===== config.mk =====
export PLATFORM = asap7
export DESIGN_NAME = ccd_readout_sequencer
export DESIGN_NICKNAME = d
export VERILOG_FILES = /design/src/rtl/ccd_readout_sequencer.sv
export SDC_FILE = /design/constraint.sdc
export NUM_CORES = 1
export LEC_CHECK = 0
export ABC_AREA = 0
export BUFFER_PORTS_ARGS = -buffer_cell BUFx2_ASAP7_75t_R
export CELL_PAD_IN_SITES_DETAIL_PLACEMENT = 1
export CELL_PAD_IN_SITES_GLOBAL_PLACEMENT = 1
export CORE_MARGIN = 0.5
export CORE_UTILIZATION = 49
export CORNER = BC
export CTS_CLUSTER_SIZE = 12
export DETAILED_ROUTE_END_ITERATION = 12
export GPL_TIMING_DRIVEN = 0
export PLACE_DENSITY_LB_ADDON = 0.1
export SLEW_MARGIN = 0
export SYNTH_ARGS = -nofsm -noshare
export SYNTH_HDL_FRONTEND = slang
export SYNTH_SLANG_ARGS = --single-unit

===== constraint.sdc =====
# times in ps, capacitances in fF
create_clock -name i_clk -period 400 [get_ports i_clk]
set_clock_uncertainty 20 [all_clocks]
set_input_delay 20 -clock i_clk [delete_from_list [all_inputs] [get_ports i_clk]]
set_output_delay 20 -clock i_clk [all_outputs]
set_load 1 [all_outputs]

===== src/rtl/ccd_readout_sequencer.sv =====
// CCD readout sequencer: self-timed transfer gate, two-phase line shift
// clocks, pixel-valid flag/index and ADC frame strobe from internal counters.
module ccd_readout_sequencer #(
    parameter int ACTIVE_PIX  = 3648,
    parameter int DUMMY_PIX   = 5,
    parameter int TRAIL_PIX   = 14,
    parameter int HALF_PERIOD = 4,
    parameter int PHI_P_WIDTH = 8,
    parameter int GAP_CYC     = 4,
    parameter int PIX_W       = 12
) (
    input  logic             i_clk,
    input  logic             i_rst_n,
    input  logic             i_enable,
    input  logic             i_start,
    input  logic             i_continuous,
    output logic             o_phi_p,
    output logic             o_phi_l1,
    output logic             o_phi_l2,
    output logic             o_pixel_flag,
    output logic [PIX_W-1:0] o_pixel_idx,
    output logic             o_ADC_frame,
    output logic             o_busy,
    output logic             o_frame_done
);

    localparam int TOTAL  = DUMMY_PIX + ACTIVE_PIX + TRAIL_PIX;
    localparam int E_W    = $clog2(TOTAL + 1);
    localparam int HC_W   = (HALF_PERIOD > 1) ? $clog2(HALF_PERIOD) : 1;
    localparam int PC_MAX = (PHI_P_WIDTH > GAP_CYC) ? PHI_P_WIDTH : GAP_CYC;
    localparam int PC_W   = (PC_MAX > 1) ? $clog2(PC_MAX) : 1;

    localparam logic [E_W-1:0]  E_LO    = E_W'(DUMMY_PIX);
    localparam logic [E_W-1:0]  E_ACT   = E_W'(ACTIVE_PIX);
    localparam logic [E_W-1:0]  E_END   = E_W'(TOTAL);
    localparam logic [HC_W-1:0] HC_LAST = HC_W'(HALF_PERIOD - 1);
    localparam logic [PC_W-1:0] P_LAST  = PC_W'(PHI_P_WIDTH - 1);
    localparam logic [PC_W-1:0] G_LAST  = PC_W'(GAP_CYC - 1);
    localparam logic            FLAG0   = (DUMMY_PIX == 0);

    if (ACTIVE_PIX < 1) begin : g_chk_active
        $error("ACTIVE_PIX must be >= 1");
    end
    if (DUMMY_PIX < 0 || TRAIL_PIX < 0) begin : g_chk_pad
        $error("DUMMY_PIX and TRAIL_PIX must be >= 0");
    end
    if (HALF_PERIOD < 1 || PHI_P_WIDTH < 1 || GAP_CYC < 1) begin : g_chk_time
        $error("HALF_PERIOD, PHI_P_WIDTH and GAP_CYC must be >= 1");
    end
    if ((2 ** PIX_W) < ACTIVE_PIX) begin : g_chk_pixw
        $error("PIX_W too narrow for ACTIVE_PIX");
    end

    typedef enum logic [1:0] {
        IDLE,
        TRANSFER,
        GAP,
        SHIFT
    } state_t;

    state_t          state;
    logic [PC_W-1:0] pc;
    logic [HC_W-1:0] hc;
    logic            ph;
    logic [E_W-1:0]  e;
    logic            cont_q;

    logic             hc_wrap;
    logic [HC_W-1:0]  n_hc;
    logic             n_ph;
    logic [E_W-1:0]   n_e;
    logic [E_W-1:0]   n_off;
    logic             n_flag;
    logic [PIX_W-1:0] n_idx;
    logic             last;

    // Offset wraps to a large value below the dummy region, so one
    // unsigned compare covers both window bounds.
    always_comb begin
        hc_wrap = (hc == HC_LAST);
        n_hc    = hc_wrap ? '0 : hc + 1'b1;
        n_ph    = ph ^ hc_wrap;
        n_e     = (hc_wrap && !ph) ? e + 1'b1 : e;
        n_off   = n_e - E_LO;
        n_flag  = !n_ph && (n_off < E_ACT);
        n_idx   = n_flag ? PIX_W'(n_off) : '0;
        last    = ph && hc_wrap && (e == E_END);
    end

    assign o_ADC_frame = o_phi_p;

    always_ff @(posedge i_clk or negedge i_rst_n) begin
        if (!i_rst_n) begin
            state        <= IDLE;
            pc           <= '0;
            hc           <= '0;
            ph           <= 1'b0;
            e            <= '0;
            cont_q       <= 1'b0;
            o_phi_p      <= 1'b0;
            o_phi_l1     <= 1'b1;
            o_phi_l2     <= 1'b0;
            o_pixel_flag <= 1'b0;
            o_pixel_idx  <= '0;
            o_busy       <= 1'b0;
            o_frame_done <= 1'b0;
        end else if (!i_enable) begin
            state        <= IDLE;
            pc           <= '0;
            hc           <= '0;
            ph           <= 1'b0;
            e            <= '0;
            cont_q       <= 1'b0;
            o_phi_p      <= 1'b0;
            o_phi_l1     <= 1'b1;
            o_phi_l2     <= 1'b0;
            o_pixel_flag <= 1'b0;
            o_pixel_idx  <= '0;
            o_busy       <= 1'b0;
            o_frame_done <= 1'b0;
        end else begin
            o_frame_done <= 1'b0;
            unique case (state)
                IDLE: begin
                    // On the done cycle only the latched mode may restart.
                    if (o_frame_done ? cont_q : i_start) begin
                        state   <= TRANSFER;
                        pc      <= '0;
                        o_phi_p <= 1'b1;
                        o_busy  <= 1'b1;
                    end
                end
                TRANSFER: begin
                    if (pc == P_LAST) begin
                        state   <= GAP;
                        pc      <= '0;
                        o_phi_p <= 1'b0;
                    end else begin
                        pc <= pc + 1'b1;
                    end
                end
                GAP: begin
                    if (pc == G_LAST) begin
                        state        <= SHIFT;
                        pc           <= '0;
                        hc           <= '0;
                        ph           <= 1'b0;
                        e            <= '0;
                        o_pixel_flag <= FLAG0;
                        o_pixel_idx  <= '0;
                    end else begin
                        pc <= pc + 1'b1;
                    end
                end
                SHIFT: begin
                    if (last) begin
                        state        <= IDLE;
                        hc           <= '0;
                        ph           <= 1'b0;
                        e            <= '0;
                        cont_q       <= i_continuous;
                        o_phi_l1     <= 1'b1;
                        o_phi_l2     <= 1'b0;
                        o_pixel_flag <= 1'b0;
                        o_pixel_idx  <= '0;
                        o_busy       <= 1'b0;
                        o_frame_done <= 1'b1;
                    end else begin
                        hc           <= n_hc;
                        ph           <= n_ph;
                        e            <= n_e;
                        o_phi_l1     <= !n_ph;
                        o_phi_l2     <= n_ph;
                        o_pixel_flag <= n_flag;
                        o_pixel_idx  <= n_idx;
                    end
                end
                default: state <= IDLE;
            endcase
        end
    end

endmodule


# ---- Yosys cells after proc, flatten, opt, wreduce, memory -nomap -nowiden
# Index checks and enable logic that the tools add are counted.
# Widths: inputs -> output; s select.
dict set report op_classes {
  n_addsub 4
  n_lt_le_gt_ge 1
  n_eq_ne 17
  n_mux 51
  bitwise 1
  reduce_logical 13
}
# op count
set ops {}
lappend ops {{$mux 12} 7}
lappend ops {{$pmux 12 s2} 2}
lappend ops {{$mux 1} 22}
lappend ops {{$mux 2} 9}
lappend ops {{$add 12x1->12 const B} 1}
lappend ops {{$eq 12x12->1 const B} 1}
lappend ops {{$lt 12x12->1 const B} 1}
lappend ops {{$mux 3} 4}
lappend ops {{$ne 3x3->1 const B} 4}
lappend ops {{$sub 12x3->12 const B} 1}
lappend ops {{$ne 3x1->1 const B} 3}
lappend ops {{$pmux 3 s3} 1}
lappend ops {{$pmux 1 s2} 4}
lappend ops {{$pmux 2 s4} 1}
lappend ops {{$eq 2x2->1 const B} 3}
lappend ops {{$reduce_and 2->1} 3}
lappend ops {{$reduce_and 3->1} 2}
lappend ops {{$logic_and 1x1->1} 4}
lappend ops {{$ne 2x1->1 const B} 2}
lappend ops {{$ne 4x1->1 const B} 1}
lappend ops {{$pmux 2 s2} 1}
lappend ops {{$reduce_and 4->1} 1}
lappend ops {{$add 3x1->3 const B} 1}
lappend ops {{$eq 3x2->1 const B} 1}
lappend ops {{other kinds (6)} 7}
dict set report word_totals {
  regBits 39
  output_inout_bits 19
  word_cells 100
}

# ---- Depth between registers and ports, before layout
# Gate-level depths: netlist of run 1.
dict set report logic_depth {
  word_depth 10
  depth_mapped 10
  depth_no_buf 7
}

# ---- Least setup slack after synthesis of run 1
# No wires, ideal clock.
dict set report synth_path {
  path_type {flip-flop to flip-flop}
  start {register e[4]}
  end {register o_pixel_idx[11]}
  t_arrival_ps 269.0
  t_required_ps 365.3
  setup_slack_ps 96.3
  stages_incl_launch_ff 10
  n_path_buf 2
  path_cell_list {DFFASRHQNx1 BUFx6f OR5x1 OR5x1 OR5x1 XNOR2x1 AO32x1 AOI21x1 BUFx6f AO22x2}
}
dict set report synth_via {
  elab_chain_len 9
  word_cells_on_any_way 11
  cone_classes {add/sub: 2; order compare: 1; eq/ne: 1; mux: 5; reduce/logical: 2}
}
# element line_no
set synth_lines {}
lappend synth_lines {{start, declared} 65} ;# logic [E_W-1:0] e;
lappend synth_lines {{start signal, assigned} 171} ;# e <= n_e;
lappend synth_lines {{$add 12x1->12} 83} ;# n_e = (hc_wrap && !ph) ? e + 1'b1 : e;
lappend synth_lines {{$mux 12} 83}
lappend synth_lines {{$sub 12x3->12} 84} ;# n_off = n_e - E_LO;
lappend synth_lines {{$lt 12x12->1} 85} ;# n_flag = !n_ph && (n_off < E_ACT);
lappend synth_lines {{$logic_and 1x1->1} 85}
lappend synth_lines {{$mux 12} 86} ;# n_idx = n_flag ? PIX_W'(n_off) : '0;
lappend synth_lines {{$mux 12 *} 156} ;# if (last) begin
lappend synth_lines {{$pmux 12 s2 *} 123} ;# unique case (state)
lappend synth_lines {{$mux 12 *} 107} ;# end else if (!i_enable) begin
lappend synth_lines {{end signal, assigned} 175} ;# o_pixel_idx <= n_idx;
lappend synth_lines {{end, declared} 21} ;# output logic [PIX_W-1:0] o_pixel_idx,
# Every way passes the cells marked *; elsewhere a longest branch is shown, timed or not.
# A chain may end at the register's enable or synchronous reset.

# ---- Worst setup path in the final report of run 1
dict set report layout_path {
  start {register e[4]}
  end {register o_pixel_idx[3]}
}
# Same word-level chain as after synthesis.

==> impl_metrics.toml, run 1 <==
[setup_path]
r2r_slack_ps = 73
critPathMaxFanout = 10
startpoint = "e[4]"
cp-start-kind = "flop"
cp_common_cell = "OR5x1"
worst-setup-path-type = "flop to flop"
critPathArrivalTime_ps = 333
r2r-end = "o_pixel_idx[3]"
slowest_delay_ps = 48
cp_top_family = "simple AND/OR/NAND/NOR gates"
cp_slowest_cell = "OR5x1"
crit_path_cell_trace = "BUFx6f > OR5x1 > OR5x1 > OR5x1 > XNOR2x1 > AO32x1 > AOI21x1 > BUFx6f > AO22x2"
reg2reg_depth = 9
cp_num_buf_inv = 2
r2r_start = "e[4]"
end_kind = "flop"
cp_data_required_time_ps = 406

[run_status]
outcome = "finished clean"

[clock_network]
clock_latency_ps = 39
root_buffer = "BUFx2"
cts_made_buffers = 5
postCtsSetupRepairBufs = 0
clock_sinks = 39
cts_tree = "built"
cts_buffer_depth = 2
htree_levels = 2
cts.clk_slew.worst_paths_ps = 27

[floorplanning]
start_util_pct = 50.94
die_x_microns = 9.891
ios = 24
die_h_microns = 9.891
coreArea_sq_um = 76.05
die_area_sq_um = 97.83
num_rows = 32

[grt]
grt_usage_pct = 9.904
grt-ovfl-total = 0
grt_pass1_vias = 2529
grt_start_max_net_pins = 39
grt_pass1_wl_mm = 1.228

[synthesis]
synth.largest_area_cell = "DFFASRHQNx1"
synthTopCellsByArea = "DFFASRHQNx1 38%, XNOR2x2 5.8%, AO21x1 4.3%, INVx1 4.0%, OA21x2 3.4%"
ys_top_cells_by_count = "39 x DFFASRHQNx1, 35 x INVx1, 19 x AO21x1, 16 x BUFx2, 15 x NAND2x1"
synthDistinctLibCells = 34
netlist_area_sq_um = 38.74
synth_flop_cell = "DFFASRHQNx1"
ys_seq_area_share_pct = 38.16
syn_area_per_cell_sq_um = 0.1393
synth_top_area_share_pct = 38.16
synth_most_common_cell = "DFFASRHQNx1"
yosys_warnings = 1
synth_cells = 278
async_flop_share_pct = 100.0
synth_seq_cells = 39

[timing]
rsz0062_at_grt = "false"
drv_slew = 0
min_period_ps = 327.0
hold_viol = 0
relSlewSlack_pct = 61.79
worst_hold_slack_ps = 6.421
min_period_over_period_pct = 81.76
fin_ws_ps = 72.98
tightestPinTransition_ps = 122.3
fmax_mhz = 3058
tns_ps = 0
final-setup-viol-count = 0

[routing]
drc_errors = 0
first_pass_iters = 2
drtAntennaViolNets = 0
via_count = 2840
drtIter0Drc = 76
wl_per_cell_microns = 1.827
via_per_inst = 6.746
drt-total-wl_microns = 769

[final_layout]
antenna_cells = 0
fillers = 579
syn_to_final_growth_pct = 17.50
multi_input_area_sq_um = 20.54
nNetsFinal = 362
ff_latch_area_sq_um = 14.78
drive_above_1_share_pct = 36.69

[placed_design]
hpwl_microns = 566.6
place.port_buffers = 22
dpl_worst_slack_ps = 80.17
gp_congestion = 0.5294

[min_path]
hold_class = "input port to flop"
min_from = "i_enable"
min_to = "e[11]"
hold_depth = 4

[power_and_ir_drop]
power.leakage_uw = 0.02501
p_per_area_nw_per_um2 = 7531
vdd_drop_max_mv = 2.304

[run]
maxCapViolations = 0
-- power by group --
part	internal, uW	switching (uW)
logic	59.7	71.4
registers	109	9.83
clock network	45.1	47.8
-- worst max path at each step --
stage | endpoint | slack (ps) | cells past startpoint
2_1_floorplan | o_pixel_idx[11] | 96 | 9
3_3_place_gp | o_pixel_idx[1] | 83 | 9
3_5_place_dp | o_pixel_idx[3] | 80 | 9
4_1_cts | o_pixel_idx[3] | 74 | 9
5_1_grt | o_pixel_idx[1] | 68 | 9
6_report | o_pixel_idx[3] | 73 | 9
-- per-stage QoR --
stage	power, uW	utilization, %	instances	cell area [sq um]
after global routing	353.8	59.85	421	45.52
after floorplan	229.9	-	316	40.40
after global placement	249.6	57.69	402	43.87
after CTS	344.1	59.85	421	45.52
final	342.8	59.85	421	45.52
after detailed placement	250.4	57.69	402	43.87
-- layout make-up --
cell class | instances | area share [%]
Timing Repair Buffer | 34 | 5.445
Buffer | 21 | 4.036
Multi-Input combinational cell | 182 | 45.13
Inverter | 35 | 3.363
Tap cell | 64 | 4.100
Sequential cell | 39 | 32.48
Clock buffer | 7 | 1.698
Tie cell | 39 | 3.748
-- worst register-to-register path, stage delays in order (launching register included) --
cell	delay [ps]
DFFASRHQNx1	47
BUFx6f	19
OR5x1	37
OR5x1	48
OR5x1	43
XNOR2x1	23
AO32x1	29
AOI21x1	13
BUFx6f	17
AO22x2	17
-- kinds of logic (layout without fill, tap and decap cells) --
kind of cell	after synthesis	after routing	share of synthesized area, %
and+or+nand+nor	84	84	20.32
AOI/OAI and AO/OA	80	80	25.22
buffers and inverters	56	97	8.694
DFF	39	39	38.16
xor gates and xnor gates	18	18	7.490
other	1	39	0.1129
-- placed cells by master, fill, tap and decap left out, drive strengths merged, types with 12 or more instances in the layout --
| master | count |
|---|---|
| DFFASRHQN | 39 |
| AND3 | 12 |
| OA21 | 13 |
| NAND2 | 15 |
| INV | 35 |
| TIEHI | 39 |
| AO21 | 20 |
| BUF | 62 |
| XNOR2 | 15 |
-- what timing repair did --
| item | CTS | global route |
|---|---|---|
| endpoints found under the hold margin | 48 | 0 |
| hold buffers | 12 | 0 |
| endpoints found under the setup margin | 0 | 0 |
| resized for setup | 0 | 0 |
-- layer usage --
layer / vias up / share of wire [%] / track usage, % / wire length, microns
M1: 1078 / - / - / -
M2: 1620 / 43 / 24.99 / 332
M3: 126 / 49 / 19.62 / 375
M4: 16 / 6.6 / 2.279 / 51
M5: 0 / 1.3 / 1.507 / 10
M6: 0 / 0 / 0 / 0
M7: - / 0 / 0 / 0
-- state kept, by name, summed over array words and instances (netlist names) --
signal,count
o_ADC_frame,1
o_pixel_flag,1
o_pixel_idx,12
hc,2
pc,3
o_busy,1
o_frame_done,1
state,2
o_phi_l1,1
o_phi_l2,1
cont_q,1
e,12
ph,1
Power figures use the tool's default switching activity.
==> inputs of run 2 (changes only) <==
--- a/config.mk
+++ b/config.mk
@@ -5,12 +5,12 @@
 export SDC_FILE = /design/constraint.sdc
 export NUM_CORES = 1
 export LEC_CHECK = 0
-export ABC_AREA = 0
+export ABC_AREA = 1
 export BUFFER_PORTS_ARGS = -buffer_cell BUFx2_ASAP7_75t_R
 export CELL_PAD_IN_SITES_DETAIL_PLACEMENT = 1
 export CELL_PAD_IN_SITES_GLOBAL_PLACEMENT = 1
 export CORE_MARGIN = 0.5
-export CORE_UTILIZATION = 49
+export CORE_UTILIZATION = 48
 export CORNER = BC
 export CTS_CLUSTER_SIZE = 12
 export DETAILED_ROUTE_END_ITERATION = 12
==> constraint.sdc (replaced) <==
# times in ps, capacitances in fF
create_clock -name i_clk -period 320 [get_ports i_clk]
set_clock_uncertainty 20 [all_clocks]
set_input_delay 16 -clock i_clk [delete_from_list [all_inputs] [get_ports i_clk]]
set_output_delay 16 -clock i_clk [all_outputs]
set_load 1 [all_outputs]
==> run 2 against run 1 <==
Wire length grew 0.78%. Hold slack lost 1.7 ps. Via count shrank 3.1%. Sequential power grew 34%. Count of clock-buffer cells in the layout is the same. Register-to-register slack lost 57 ps. Fmax grew 7.6%. Core utilization shrank 0.60 points. Synthesized area grew 0.83%. Power grew 36%. Sequential share of layout area shrank 1.2 points. First-iteration DRC count shrank 63%. Critical path type unchanged. Largest power group unchanged. Highest routed layer unchanged.
==> impl_metrics.toml, run 2 <==
[final_layout]
syn_to_final_growth_pct = 21.16
final_cell_mix = "56 x INVx1, 46 x BUFx2, 39 x DFFASRHQNx1, 39 x TIEHIx1, 33 x NAND2x1"
final_common_cell = "INVx1"
nNetsFinal = 392
largestRegisters = "e: 12 flops, o_pixel_idx: 12 flops, pc: 3 flops"
finish.utilization_pct = 59.26
drive_above_1_share_pct = 29.38
antenna_cells = 0

[grt]
grt_pass1_vias = 2633
grt_pass1_wl_mm = 1.242
grt_start_max_net_pins = 39
grt-ovfl-total = 0
grt_usage_pct = 9.934

[synthesis]
synth_flop_cell = "DFFASRHQNx1"
yosys_warnings = 1
async_flop_share_pct = 100.0
syn_area_per_cell_sq_um = 0.1333
synth_cells = 293
synth_seq_cells = 39
ys_top_cells_by_count = "56 x INVx1, 39 x DFFASRHQNx1, 33 x NAND2x1, 27 x NOR2x1, 23 x OAI21x1"
synthTopCellsByArea = "DFFASRHQNx1 38%, NAND2x1 7.4%, OAI21x1 6.9%, INVx1 6.3%, NOR2x1 6.0%"
synth_most_common_cell = "INVx1"
synth.largest_area_cell = "DFFASRHQNx1"
synthDistinctLibCells = 30
ys_seq_area_share_pct = 37.85
synth_top_area_share_pct = 37.85
netlist_area_sq_um = 39.06

[timing]
min_period_over_period_pct = 94.96
drv_slew = 0
final-setup-viol-count = 0
fmax_mhz = 3291
min_period_ps = 303.9
tightestPinTransition_ps = 125.7
rsz0062_at_grt = "false"
fin_ws_ps = 16.13
relSlewSlack_pct = 60.72
worst_hold_slack_ps = 4.759
hold_viol = 0

[routing]
dr_wl_m3_microns = 396
first_pass_iters = 2
drt-total-wl_microns = 775
wl_m2_microns = 316
via_count = 2753
drc_errors = 0
drtAntennaViolNets = 0
drtIter0Drc = 28
m4RoutedLength_microns = 48
via_per_inst = 6.064
wl_per_cell_microns = 1.707

[placed_design]
dpl_worst_slack_ps = -4.224
gp_congestion = 0.5454
hpwl_microns = 565.6
place.port_buffers = 22

[floorplanning]
die_area_sq_um = 100.4
ios = 24
die_h_microns = 10.02
die_x_microns = 10.02
start_util_pct = 48.91
coreArea_sq_um = 79.87
num_rows = 33

[min_path]
hold_class = "input port to flop"

[setup_path]
critPathMaxFanout = 8
cp-start-kind = "flop"
worst-setup-path-type = "flop to flop"
end_kind = "flop"
cp_data_required_time_ps = 326
critPathArrivalTime_ps = 310

[run_status]
outcome = "finished clean"

[power_and_ir_drop]
power.leakage_uw = 0.02596
p_per_area_nw_per_um2 = 9817
total_power_uw = 464.6
vdd_drop_max_mv = 2.963

[clock_network]
clock_latency_ps = 41
htree_levels = 2
cts.clk_slew.worst_paths_ps = 29
cts_buffer_depth = 2
root_buffer = "BUFx2"
cts_made_buffers = 5
clock_sinks = 39
cts_tree = "built"

[run]
maxCapViolations = 0
-- run 2: worst max-delay path, cell delays in order, from the launching register on --
cell         delay, ps
DFFASRHQNx1         53
NOR2x2              16
NAND2x2             25
XOR2x2              28
NAND2x2             15
INVx1                9
OAI21x1             14
NOR2x2              17
NAND2x1             15
NOR2x1              13
OAI21x1             13
OAI21x1             15
BUFx6f              19
OAI21x1             10
-- run 2: kinds of logic (layout without fill, tap and decap cells) --
logic type,count (synthesis),count (layout),share of synthesized area (%)
AOI/OAI and AO/OA,65,65,18.44
DFF,39,39,37.85
xor gates and xnor gates,17,17,7.055
other,1,39,0.1120
and+or+nand+nor,104,104,27.96
buffers and inverters,67,124,8.585
-- run 2: repair_timing --
action	in CTS	in global routing
gates cloned	0	1
hold endpoints to repair	45	1
endpoints found under the setup margin	9	10
setup buffers	4	9
pin swaps	0	4
hold buffers	12	1
gates resized for setup	0	2
-- run 2: per-layer routing --
layer	vias to the layer above	global-route usage (%)	share of wire, %
M1	1072	-	-
M2	1550	23.77	41
M3	115	20.52	51
M4	16	1.882	6.2
M5	0	2.251	1.8
M6	0	0	0
M7	-	0	0
-- run 2: final cells by class --
type | count | area, sq um
buffer | 9 | 0.7582
timing repair buffer | 49 | 3.835
inverter | 58 | 2.595
multi-input combinational | 186 | 20.88
fill | 642 | 32.54
clock inverter | 1 | 0.07290
sequential | 39 | 14.78
tap | 66 | 1.925
clock buffer | 7 | 0.7727
tie | 39 | 1.706
-- run 2: report_power, final --
| part | internal (uW) | switching [uW] |
|---|---|---|
| clock network | 58.1 | 63.6 |
| registers | 144 | 16.8 |
| logic | 75.4 | 107 |
-- run 2: worst paths after layout --
check | from | to | slack, ps | cells past startpoint
max in group asynchronous | i_rst_n | e[3] | 205 | 7
min reg2reg | o_pixel_flag | o_pixel_flag | 20 | 1
min | i_start | state[1] | 5 | 5
max | hc[0] | o_pixel_idx[3] | 16 | 13
min in group asynchronous | i_rst_n | o_phi_l1 | 13 | 7
max reg2reg | hc[0] | o_pixel_idx[3] | 16 | 13
-- run 2: per-stage QoR --
step,instances,TNS (ps),area [sq um]
floorplan,331,0,40.72
global placement,419,0,44.25
detailed placement,419,-16.45,44.25
CTS,443,0,46.32
global route,454,0,47.33
finish,454,0,47.33
